===== src/rtl/pipo_rr_scheduler.sv =====
// Round-robin owner of a shared PIPO register: holds load high for a fixed window per grant.
// Define PIPO_SCHED_EARLY_RELEASE_EN to end a grant as soon as the grantee drops req.
module pipo_rr_scheduler #(
   parameter int WIDTH       = 4,
   parameter int NREQ        = 4,
   parameter int HOLD_CYCLES = 3,
   localparam int OWNER_W    = $clog2(NREQ)
) (
   input  logic                    clk,
   input  logic                    rst,
   input  logic [NREQ-1:0]         req,
   input  logic [NREQ*WIDTH-1:0]   data,
   output logic [NREQ-1:0]         gnt,
   output logic [OWNER_W-1:0]      owner,
   output logic                    busy,
   output logic                    reg_load,
   output logic [WIDTH-1:0]        reg_in,
   output logic                    done
);

   localparam int CNT_W = 4;

   typedef enum logic {
      S_IDLE,
      S_HOLD
   } state_t;

   state_t             state_q, state_d;
   logic [CNT_W-1:0]   cnt_q, cnt_d;
   logic [OWNER_W-1:0] last_q, last_d;
   logic [OWNER_W-1:0] owner_q, owner_d;
   logic [NREQ-1:0]    gnt_q, gnt_d;
   logic [WIDTH-1:0]   reg_in_q, reg_in_d;

   logic               hi_found, lo_found;
   logic [OWNER_W-1:0] hi_idx, lo_idx, win_idx;
   logic [WIDTH-1:0]   win_data;
   logic               done_w;

   // Lowest requester above the pointer wins, else lowest overall (wrap).
   always_comb begin
      hi_found = 1'b0;
      lo_found = 1'b0;
      hi_idx   = '0;
      lo_idx   = '0;
      for (int i = NREQ - 1; i >= 0; i--) begin
         if (req[OWNER_W'(i)] && (OWNER_W'(i) > last_q)) begin
            hi_found = 1'b1;
            hi_idx   = OWNER_W'(i);
         end
         if (req[OWNER_W'(i)]) begin
            lo_found = 1'b1;
            lo_idx   = OWNER_W'(i);
         end
      end
      win_idx  = hi_found ? hi_idx : lo_idx;
      win_data = '0;
      for (int i = 0; i < NREQ; i++) begin
         if (win_idx == OWNER_W'(i)) begin
            win_data = data[i*WIDTH +: WIDTH];
         end
      end
   end

   always_comb begin
      done_w = 1'b0;
      if (state_q == S_HOLD) begin
`ifdef PIPO_SCHED_EARLY_RELEASE_EN
         done_w = (cnt_q == '0) || !req[owner_q];
`else
         done_w = (cnt_q == '0);
`endif
      end
   end

   always_comb begin
      state_d  = state_q;
      cnt_d    = cnt_q;
      last_d   = last_q;
      owner_d  = owner_q;
      gnt_d    = gnt_q;
      reg_in_d = reg_in_q;
      unique case (state_q)
         S_IDLE: begin
            if (lo_found) begin
               state_d         = S_HOLD;
               cnt_d           = CNT_W'(HOLD_CYCLES - 1);
               last_d          = win_idx;
               owner_d         = win_idx;
               gnt_d           = '0;
               gnt_d[win_idx]  = 1'b1;
               reg_in_d        = win_data;
            end
         end
         S_HOLD: begin
            if (done_w) begin
               state_d  = S_IDLE;
               cnt_d    = '0;
               owner_d  = '0;
               gnt_d    = '0;
               reg_in_d = '0;
            end else begin
               cnt_d = cnt_q - 1'b1;
            end
         end
         default: state_d = S_IDLE;
      endcase
   end

   always_ff @(posedge clk) begin
      if (rst) begin
         state_q  <= S_IDLE;
         cnt_q    <= '0;
         last_q   <= OWNER_W'(NREQ - 1);
         owner_q  <= '0;
         gnt_q    <= '0;
         reg_in_q <= '0;
      end else begin
         state_q  <= state_d;
         cnt_q    <= cnt_d;
         last_q   <= last_d;
         owner_q  <= owner_d;
         gnt_q    <= gnt_d;
         reg_in_q <= reg_in_d;
      end
   end

   assign gnt      = gnt_q;
   assign owner    = owner_q;
   assign busy     = (state_q == S_HOLD);
   assign reg_load = (state_q == S_HOLD);
   assign reg_in   = reg_in_q;
   assign done     = done_w;

endmodule


===== config.mk =====
export PLATFORM = asap7
export DESIGN_NAME = pipo_rr_scheduler
export DESIGN_NICKNAME = d
export VERILOG_FILES = /design/src/rtl/pipo_rr_scheduler.sv
export SDC_FILE = /design/constraint.sdc
export NUM_CORES = 1
export LEC_CHECK = 0
export CORE_MARGIN = 1.2
export CORE_UTILIZATION = 30
export CORNER = TC
export DETAILED_ROUTE_END_ITERATION = 12
export DONT_BUFFER_PORTS = 1
export PLACE_DENSITY = 0.51
export SYNTH_ARGS = -nofsm -noshare
export SYNTH_HDL_FRONTEND = slang
export SYNTH_SLANG_ARGS = --single-unit
export TNS_END_PERCENT = 5

===== constraint.sdc =====
# times in ps, capacitances in fF
create_clock -name clk -period 310 [get_ports clk]
set_input_delay 31 -clock clk [delete_from_list [all_inputs] [get_ports clk]]
set_output_delay 31 -clock clk [all_outputs]
set_load 5 [all_outputs]

==> results of run 1 <==
-- power groups by stage --
| stage | logic [mW] | clock network (mW) | registers, mW |
|---|---|---|---|
| floorplan | 0.0384 | 0 | 0.0628 |
| global placement | 0.0388 | 0 | 0.0637 |
| detailed placement | 0.0389 | 0 | 0.0637 |
| CTS | 0.0398 | 0.0297 | 0.0616 |
| global route | 0.0418 | 0.0314 | 0.0621 |
| finish | 0.0397 | 0.0292 | 0.0615 |
-- flip-flops by register name, summed over array words and instances (netlist names) --
| register | cells |
|---|---|
| busy | 1 |
| cnt_q | 4 |
| gnt | 2 |
| last_q | 2 |
| reg_in | 4 |
-- cells in the mapped netlist (all sizes together) --
cell	number
OA211	6
TIELO	1
XNOR2	1
OR2	1
NAND2	4
DFFHQN	13
AOI21	4
OR3	2
AO21	8
AND2	1
INV	15
BUF	9
NOR2	2
AO32	5
OAI21	1
OA21	5
AND3	4
-- worst paths after layout --
check | from | to | slack, ps | cells past startpoint
max | busy$_SDFF_PP0_ | done | 42 | 3
min | req[0] | last_q[0]$_SDFFE_PP1P_ | 2 | 2
max reg2reg | busy$_SDFF_PP0_ | reg_in[0]$_SDFFE_PP0P_ | 57 | 4
min reg2reg | last_q[1]$_SDFFE_PP1P_ | last_q[1]$_SDFFE_PP1P_ | 54 | 1
-- area by class of cell --
class                   instances  area, sq um  area share
inverters                      15        0.700      0.0636
well taps                      40         1.17       0.106
clock buffers                   4        0.292      0.0265
repair buffers                  6        0.467      0.0424
tie cells                       3        0.131      0.0119
multi-input cells              44         4.46       0.405
flip-flops and latches         13         3.79       0.344
-- layout by cell type (no fill, tap or decap) --
cell | synthesis | final
NAND2x1 | 4 | 4
OR3x1 | 2 | 2
AO32x1 | 5 | 5
INVx1 | 14 | 14
BUFx3 | 1 | 2
DFFHQNx1 | 13 | 13
NOR2x1 | 2 | 2
OA21x2 | 5 | 5
AND3x1 | 4 | 4
AND2x2 | 1 | 1
AOI21x1 | 4 | 4
XNOR2x2 | 1 | 1
INVx4 | 1 | 1
OA211x2 | 6 | 6
TIELOx1 | 1 | 3
BUFx2 | 7 | 8
OAI21x1 | 1 | 1
AO21x1 | 8 | 8
OR2x2 | 1 | 1
-- what timing repair did --
item | CTS | global route
setup endpoints to repair | 0 | 0
hold buffers | 3 | 1
hold endpoints to repair | 2 | 1
-- layer usage --
metal,part of all wire,vias up
M7,0,-
M6,0,0
M5,0.049,0
M4,0.098,17
M3,0.41,38
M2,0.43,356
M1,-,274
-- metrics by stage --
step,instance area (sq um),hold WS [ps],power (mW),std cells
after floorplan,9.83,25.7,0.101,84
after global placement,10.4,26.2,0.102,117
after detailed placement,10.4,26.2,0.103,117
after CTS,10.9,0.311,0.131,124
after global routing,11.0,2.30,0.135,125
final,11.0,2.37,0.130,125
-- logic make-up (layout without fill, tap and decap cells) --
family	count (synthesis)	count (layout)	share of synthesized area
AO/OA/AOI/OAI	29	29	0.316
XOR/XNOR	1	1	0.0165
flip-flops	13	13	0.389
AND/OR/NAND/NOR	14	14	0.126
other	1	3	0.00449
buffers and inverters	24	25	0.148
==> results.sh, run 1 <==
export IMPL_status="complete, no violations"
export IMPL_cts_setup_buffers=0
export IMPL_m3_usage=0.0595
export IMPL_coreArea_sq_um=30.3
export IMPL_avgViaCountPerCell=5.48
export IMPL_synth_area_leaders="DFFHQNx1 39%, AO21x1 7.2%, OA211x2 7.2%"
export IMPL_wl_microns=183
export IMPL_power_internal_uw=86.1
export IMPL_cts_resized_gates=0
export IMPL_grt_max_degree=13
export IMPL_crit_buf_inv=2
export IMPL_pwr_share_seq=0.472
export IMPL_wire_per_inst_microns=1.46
export IMPL_hold_class="primary input to register"
export IMPL_yosysTopAreaCellShare=0.389
export IMPL_synthToLayoutAreaGrowth_pct=13.0
export IMPL_powerDensity_mw_per_mm2=11800
export IMPL_grt_busiest_layer="M2"
export IMPL_worst_pin_slew_ps=96.6
export IMPL_critPathMaxFanout=9
export IMPL_fillers=167
export IMPL_cts_path_max_buffers=2
export IMPL_grt_usage=0.0356
export IMPL_period_needed_ps=268
export IMPL_max_stage_delay_ps=87
export IMPL_rsz0062_at_grt="no"
export IMPL_synth_area_per_cell_sq_um=0.119
export IMPL_grt_overflow_total=0
export IMPL_post_place_ws_ps=56.1
export IMPL_clk_pin_slew_worst_paths_ps=24
export IMPL_required_ps=279
export IMPL_tns_ps=0
export IMPL_path_class="register to output port"
export IMPL_hpwlAfterDp_microns=141
export IMPL_setup_viol=0
export IMPL_cts_made_buffers=3
export IMPL_place_congestion=0.451
export IMPL_clock_latency_ps=41
export IMPL_slew_headroom=0.698
export IMPL_slowest_stage="DFFHQNx1"
export IMPL_combPwrFrac=0.304
export IMPL_cts_tree="built"
export IMPL_die_y_microns=8.10
export IMPL_p_sw_uw=44.3
export IMPL_use_m4=0.0172
export IMPL_fp_dieW_microns=8.10
export IMPL_num_vias=685
export IMPL_yosysUniqueCellTypes=20
export IMPL_clock_fmax_mhz=3720
export IMPL_drc_errors=0
export IMPL_ys_seq_elements=13
export IMPL_antenna_left=0
export IMPL_cpLargestDelayFamily="flip-flops"
export IMPL_path_cells="BUFx3, OR3x1, INVx1"
export IMPL_ys_seq_area_frac=0.389
export IMPL_grt_pass1_vias=657
export IMPL_start_util=0.321
export IMPL_startpoint_type="register"
export IMPL_maxCapViolations=0
export IMPL_layout_worst_path_cycle_share=0.866
export IMPL_rows=20
export IMPL_fin_ws_ps=41.5
export IMPL_vdd_drop_max_mv=4.24
export IMPL_antenna_cells=0
export IMPL_fin_worst_skew_ps=2.47
export IMPL_drv_slew=0
export IMPL_cts_sinks=13
export IMPL_power_leakage_nw=8.18
export IMPL_arrival_ps=237
export IMPL_hold_viol=0
export IMPL_synth_cells=82
export IMPL_use_m2=0.0811
export IMPL_port_buffers=0
export IMPL_switching_share=0.340
export IMPL_cp_end_kind="output port"
export IMPL_m4_wirelength_microns=18
export IMPL_netlist_area_sq_um=9.74
export IMPL_ys_warn_count=1
export IMPL_route_m3_wl_microns=75
export IMPL_grt_pass1_wl_microns=299
export IMPL_drtPass1Iterations=2
export IMPL_io_pins=35
export IMPL_drtIter0Drc=25
export IMPL_final_util=0.363
export IMPL_wl_m2_microns=79
export IMPL_drive_gt1_frac=0.294
export IMPL_yosysTopAreaCell="DFFHQNx1"
export IMPL_nets=108
export IMPL_root_buffer="BUFx2"
export IMPL_clkPwrFrac=0.224
export IMPL_htreeDepth=1
export IMPL_die_area_sq_um=65.6
Note: power is estimated with default switching activity, not from simulation.
==> inputs of run 2 (changes only) <==
ABC_AREA = 1   (was not set)
==> run 2 against run 1 <==
Count of clock-buffer cells in the layout is the same; largest cell class unchanged; routed wire length is 13% higher; critical path depth rose by 1; largest power group unchanged; sequential power fell by 2%.
==> results.sh, run 2 <==
export IMPL_ys_seq_elements=13
export IMPL_required_ps=279
export IMPL_power_leakage_nw=9.37
export IMPL_htreeDepth=1
export IMPL_io_pins=35
export IMPL_die_y_microns=8.62
export IMPL_rows=22
export IMPL_worst_pin_slew_ps=121
export IMPL_path_class="register to output port"
export IMPL_max_stage_delay_ps=74
export IMPL_antenna_cells=0
export IMPL_drc_errors=0
export IMPL_num_vias=734
export IMPL_endpoint="done"
export IMPL_maxCapViolations=0
export IMPL_fin_ws_ps=57.1
export IMPL_stdcell_count=144
export IMPL_antenna_left=0
export IMPL_yosysTopAreaCellShare=0.326
export IMPL_avgViaCountPerCell=5.10
export IMPL_worst_path_most_repeated_cell="NOR2x1"
export IMPL_hold_viol=0
export IMPL_ys_flop_type="DFFHQNx1"
export IMPL_cp_end_kind="output port"
export IMPL_cpLargestDelayFamily="simple AND/OR/NAND/NOR gates"
export IMPL_grt_max_degree=12
export IMPL_cts_path_max_buffers=2
export IMPL_synthToLayoutAreaGrowth_pct=12.8
export IMPL_synth_area_leaders="DFFHQNx1 33%, OAI21x1 14%, NAND2x1 11%"
export IMPL_hold_class="primary input to register"
export IMPL_wl_microns=206
export IMPL_p_sw_uw=53.4
export IMPL_critPathMaxFanout=4
export IMPL_hpwlAfterDp_microns=167
export IMPL_netlist_area_sq_um=11.6
export IMPL_rr_endpoint="gnt[1]$_SDFFE_PP0P_"
export IMPL_slew_headroom=0.622
export IMPL_fp_dieW_microns=8.62
export IMPL_r2r_slack_ps=77
export IMPL_slowest_stage="DFFHQNx1"
export IMPL_placed_area_sq_um=12.5
export IMPL_cp_num_cells=4
export IMPL_clock_fmax_mhz=3950
export IMPL_wire_per_inst_microns=1.43
export IMPL_fillers=196
export IMPL_start_util=0.318
export IMPL_status="complete, no violations"
export IMPL_r2r_start="cnt_q[0]$_SDFFE_PP0P_"
export IMPL_die_area_sq_um=74.4
export IMPL_drtIter0Drc=8
export IMPL_period_needed_ps=253
export IMPL_powerDensity_mw_per_mm2=11200
export IMPL_place_congestion=0.483
export IMPL_critPathLaunch="cnt_q[0]$_SDFFE_PP0P_"
export IMPL_nets=123
export IMPL_cts_resized_gates=0
export IMPL_synth_cells=96
export IMPL_setup_viol=0
export IMPL_layout_common_cells="14 x NAND2x1, 14 x OAI21x1, 13 x INVx1, 13 x DFFHQNx1, 9 x AOI21x1"
export IMPL_clock_latency_ps=43
export IMPL_layout_worst_path_cycle_share=0.816
export IMPL_m4_wirelength_microns=14
export IMPL_cts_made_buffers=3
export IMPL_vdd_drop_max_mv=2.54
export IMPL_combPwrFrac=0.313
export IMPL_final_area_sq_um=13.1
export IMPL_ys_warn_count=1
export IMPL_grt_overflow_total=0
export IMPL_fin_hold_ws_ps=10.2
export IMPL_grt_usage=0.0370
export IMPL_placed_cells_incl_taps=137
export IMPL_clkPwrFrac=0.276
export IMPL_route_m3_wl_microns=97
export IMPL_root_buffer="BUFx2"
export IMPL_drv_slew=0
export IMPL_pwr_share_seq=0.411
export IMPL_power_internal_uw=93.4
export IMPL_cts_setup_buffers=0
export IMPL_crit_buf_inv=0
export IMPL_tns_ps=0
export IMPL_coreArea_sq_um=36.6
export IMPL_async_flop_share=0
export IMPL_port_buffers=0
export IMPL_yosysUniqueCellTypes=24
export IMPL_drive_gt1_frac=0.260
export IMPL_cts_tree="built"
export IMPL_arrival_ps=222
export IMPL_clk_pin_slew_worst_paths_ps=27
export IMPL_startpoint_type="register"
export IMPL_ys_seq_area_frac=0.326
export IMPL_rsz0062_at_grt="no"
export IMPL_drtPass1Iterations=2
export IMPL_synth_area_per_cell_sq_um=0.121
export IMPL_synth_top_cells_by_count="14 x NAND2x1, 14 x OAI21x1, 13 x DFFHQNx1, 13 x INVx1, 9 x AOI21x1"
export IMPL_cts_sinks=13
export IMPL_post_place_ws_ps=82.2
export IMPL_wl_m2_microns=79
export IMPL_switching_share=0.364
export IMPL_path_cells="NAND2x2, NOR2x1, NAND2x1, NOR2x1"
export IMPL_grt_pass1_wl_microns=348
export IMPL_ff2ff_path_depth=6
export IMPL_yosysTopAreaCell="DFFHQNx1"
export IMPL_grt_pass1_vias=782
export IMPL_fin_worst_skew_ps=3.80
-- run 2: cell count changes after synthesis, moves of 2 or more --
cell	previous run	this run
OAI21x1	1	14
NAND2x1	4	14
AO21x1	8	1
AO32x1	5	0
AOI21x1	4	9
OA211x2	6	1
NOR2x2	0	4
AND3x1	4	1
INVx3	0	2
OA21x2	5	3
-- run 2: worst min-delay path by stage --
stage,from,endpoint,slack [ps],cells after the start
CTS,data[2],reg_in[2]$_SDFFE_PP0P_,9,4
detailed placement,rst,gnt[1]$_SDFFE_PP0P_,26,1
floorplan,rst,gnt[0]$_SDFFE_PP0P_,26,1
global placement,rst,gnt[1]$_SDFFE_PP0P_,26,1
finish,data[2],reg_in[2]$_SDFFE_PP0P_,10,4
global route,data[0],reg_in[0]$_SDFFE_PP0P_,9,4
-- run 2: area by class of cell --
class | count | area, sq um | area share
Tie cell | 3 | 0.131 | 0.0100
Inverter | 17 | 0.860 | 0.0656
Clock buffer | 4 | 0.423 | 0.0323
Multi-Input combinational cell | 58 | 6.23 | 0.475
Sequential cell | 13 | 3.79 | 0.289
Timing Repair Buffer | 5 | 0.394 | 0.0300
Tap cell | 44 | 1.28 | 0.0979
-- run 2: kinds of logic (layout without fill, tap and decap cells) --
logic type / count (synthesis) / after routing / share of synthesized area
flops: 13 / 13 / 0.326
simple gates: 29 / 29 / 0.252
buf+inv: 24 / 26 / 0.134
other cells: 1 / 3 / 0.00376
compound gates: 29 / 29 / 0.284
-- run 2: what timing repair did --
item | in CTS | in global routing
hold buffers | 3 | 0
endpoints found under the setup margin | 0 | 0
endpoints found under the hold margin | 3 | 0
-- run 2: through the flow --
step / total power [mW] / utilization
floorplan: 0.107 / -
global placement: 0.108 / 0.341
detailed placement: 0.108 / 0.341
CTS: 0.149 / 0.358
global route: 0.153 / 0.358
finish: 0.147 / 0.358
-- run 2: worst reg2reg max path, delay by kind of cell, from the launching register on --
kind,cells,stage delay (ps)
AND/OR/NAND/NOR,3,73
buffers and inverters,1,19
AO/OA/AOI/OAI,2,59
flip-flops,1,74
-- run 2: per-layer routing --
metal / up-vias / part of all wire / GRT usage
M5: 0 / 0.078 / 0.0180
M7: - / 0 / 0
M1: 303 / - / -
M6: 0 / 0 / 0
M2: 378 / 0.38 / 0.0679
M4: 18 / 0.068 / 0.0178
M3: 35 / 0.47 / 0.0764
-- run 2: power groups by stage --
stage / clock (mW) / combinational, mW / sequential [mW]
after floorplan: 0 / 0.0450 / 0.0617
after global placement: 0 / 0.0451 / 0.0624
after detailed placement: 0 / 0.0456 / 0.0625
after CTS: 0.0415 / 0.0467 / 0.0604
after global routing: 0.0431 / 0.0487 / 0.0608
final: 0.0405 / 0.0459 / 0.0603
==> inputs of run 3 (changes only) <==
PLACE_DENSITY = 0.53   (was 0.51)
clock period = 230 ps   (was 310 ps; I/O delays follow)
==> run 3 against run 2 <==
Register-to-register slack worse by 67 ps; worst hold slack worse by 6.0 ps; critical path depth is 2 higher; final cell count is 2.8% higher; count of clock-buffer cells in the layout stayed put; clock power is 2% lower.
==> results.sh, run 3 (same netlist as run 2, synthesis figures left out) <==
export IMPL_layout_common_cells="14 x OAI21x1, 13 x INVx1, 13 x NAND2x1, 13 x DFFHQNx1, 9 x AOI21x1"
export IMPL_grt_max_degree=12
export IMPL_fin_worst_skew_ps=2.80
export IMPL_place_congestion=0.479
export IMPL_combPwrFrac=0.361
export IMPL_drv_slew=0
export IMPL_slew_headroom=0.624
export IMPL_period_needed_ps=220
export IMPL_grt_pass1_vias=772
export IMPL_mostFrequentLayoutCell="OAI21x1"
export IMPL_root_buffer="BUFx2"
export IMPL_fin_hold_ws_ps=4.17
export IMPL_clk_pin_slew_worst_paths_ps=25
export IMPL_clock_fmax_mhz=4540
export IMPL_drive_gt1_frac=0.317
export IMPL_cts_path_max_buffers=2
export IMPL_grt_overflow_total=0
export IMPL_critPathMaxFanout=6
export IMPL_required_ps=264
export IMPL_maxCapViolations=0
export IMPL_nets=127
export IMPL_cts_made_buffers=3
export IMPL_hold_path_cell_count=4
export IMPL_antenna_left=0
export IMPL_num_vias=759
export IMPL_htreeDepth=1
export IMPL_die_y_microns=8.62
export IMPL_clkPwrFrac=0.210
export IMPL_setup_viol=0
export IMPL_synthToLayoutAreaGrowth_pct=16.2
export IMPL_p_sw_uw=72.8
export IMPL_start_util=0.318
export IMPL_cts_tree="built"
export IMPL_drtPass1Iterations=2
export IMPL_power_internal_uw=115
export IMPL_rsz0062_at_grt="yes"
export IMPL_switching_share=0.387
export IMPL_cp_end_kind="register"
export IMPL_rows=22
export IMPL_wire_per_inst_microns=1.36
export IMPL_port_buffers=0
export IMPL_coreArea_sq_um=36.6
export IMPL_final_util=0.369
export IMPL_io_pins=35
export IMPL_vdd_drop_max_mv=2.27
export IMPL_clock_latency_ps=41
export IMPL_die_area_sq_um=74.4
export IMPL_final_area_sq_um=13.5
export IMPL_avgViaCountPerCell=5.13
export IMPL_pwr_share_seq=0.428
export IMPL_hold_class="primary input to register"
export IMPL_grt_usage=0.0375
export IMPL_ff2ff_path_depth=6
export IMPL_fp_dieW_microns=8.62
export IMPL_grt_pass1_wl_microns=353
export IMPL_wl_microns=201
export IMPL_layout_worst_path_cycle_share=0.958
export IMPL_powerDensity_mw_per_mm2=13900
export IMPL_hold_viol=0
export IMPL_drc_errors=0
export IMPL_status="complete, no violations"
export IMPL_power_leakage_nw=9.89
export IMPL_cts_sinks=13
export IMPL_placed_area_sq_um=12.7
export IMPL_antenna_cells=0
export IMPL_startpoint_type="register"
export IMPL_fillers=193
export IMPL_power_uw=188
export IMPL_worst_pin_slew_ps=120
export IMPL_hpwlAfterDp_microns=166
export IMPL_path_class="register to register"
export IMPL_drtIter0Drc=16
export IMPL_arrival_ps=254
[run 3: area by class of cell]
type	instances	area, sq um	area share
Clock buffer	4	0.292	0.0216
Inverter	17	0.860	0.0637
Tie cell	3	0.131	0.00972
Sequential cell	13	3.79	0.281
Timing Repair Buffer	9	0.744	0.0551
Multi-Input combinational cell	58	6.40	0.474
Tap cell	44	1.28	0.0950
[run 3: per-stage QoR]
stage                     cells  setup slack, ps  setup TNS, ps
after floorplan              98             21.7              0
after global placement      140             18.6              0
after detailed placement    140             17.0              0
after CTS                   148             2.32              0
after global routing        148            -1.87          -1.87
final                       148             9.64              0
[run 3: metal layers]
metal / track usage / vias up / wire length (microns)
M3: 0.0727 / 32 / 96
M6: 0 / 0 / 0
M5: 0.0242 / 2 / 14
M1: - / 311 / -
M2: 0.0713 / 394 / 71
M7: 0 / - / 0
M4: 0.0162 / 20 / 17
[run 3: worst paths after layout]
kind	from	slack (ps)	endpoint
max reg2reg	cnt_q[1]$_SDFFE_PP0P_	10	gnt[0]$_SDFFE_PP0P_
min reg2reg	last_q[1]$_SDFFE_PP1P_	60	last_q[1]$_SDFFE_PP1P_
min	data[2]	4	reg_in[2]$_SDFFE_PP0P_
max	cnt_q[1]$_SDFFE_PP0P_	10	gnt[0]$_SDFFE_PP0P_
[run 3: critical path, stage by stage, from the launching register on]
cell and delay [ps]:
DFFHQNx1 64, NAND2x2 28, NOR3x1 23, OAI21x1 44, NAND2x1 19, AOI21x1 14, BUFx2 19
[run 3: power by group through the flow]
stage                     clock [mW]  sequential (mW)  combinational (mW)
after floorplan                    0           0.0832              0.0606
after global placement             0           0.0836              0.0637
after detailed placement           0           0.0836              0.0640
after CTS                     0.0406           0.0807              0.0670
after global routing          0.0427           0.0812              0.0726
final                         0.0396           0.0806              0.0680
[run 3: what timing repair did]
item                       4_1_cts  5_1_grt
pin swaps                        0        2
hold endpoints to repair         3        0
hold buffers                     3        0
setup buffers                    1        0
gates resized for setup          1        2
setup endpoints to repair        1        1
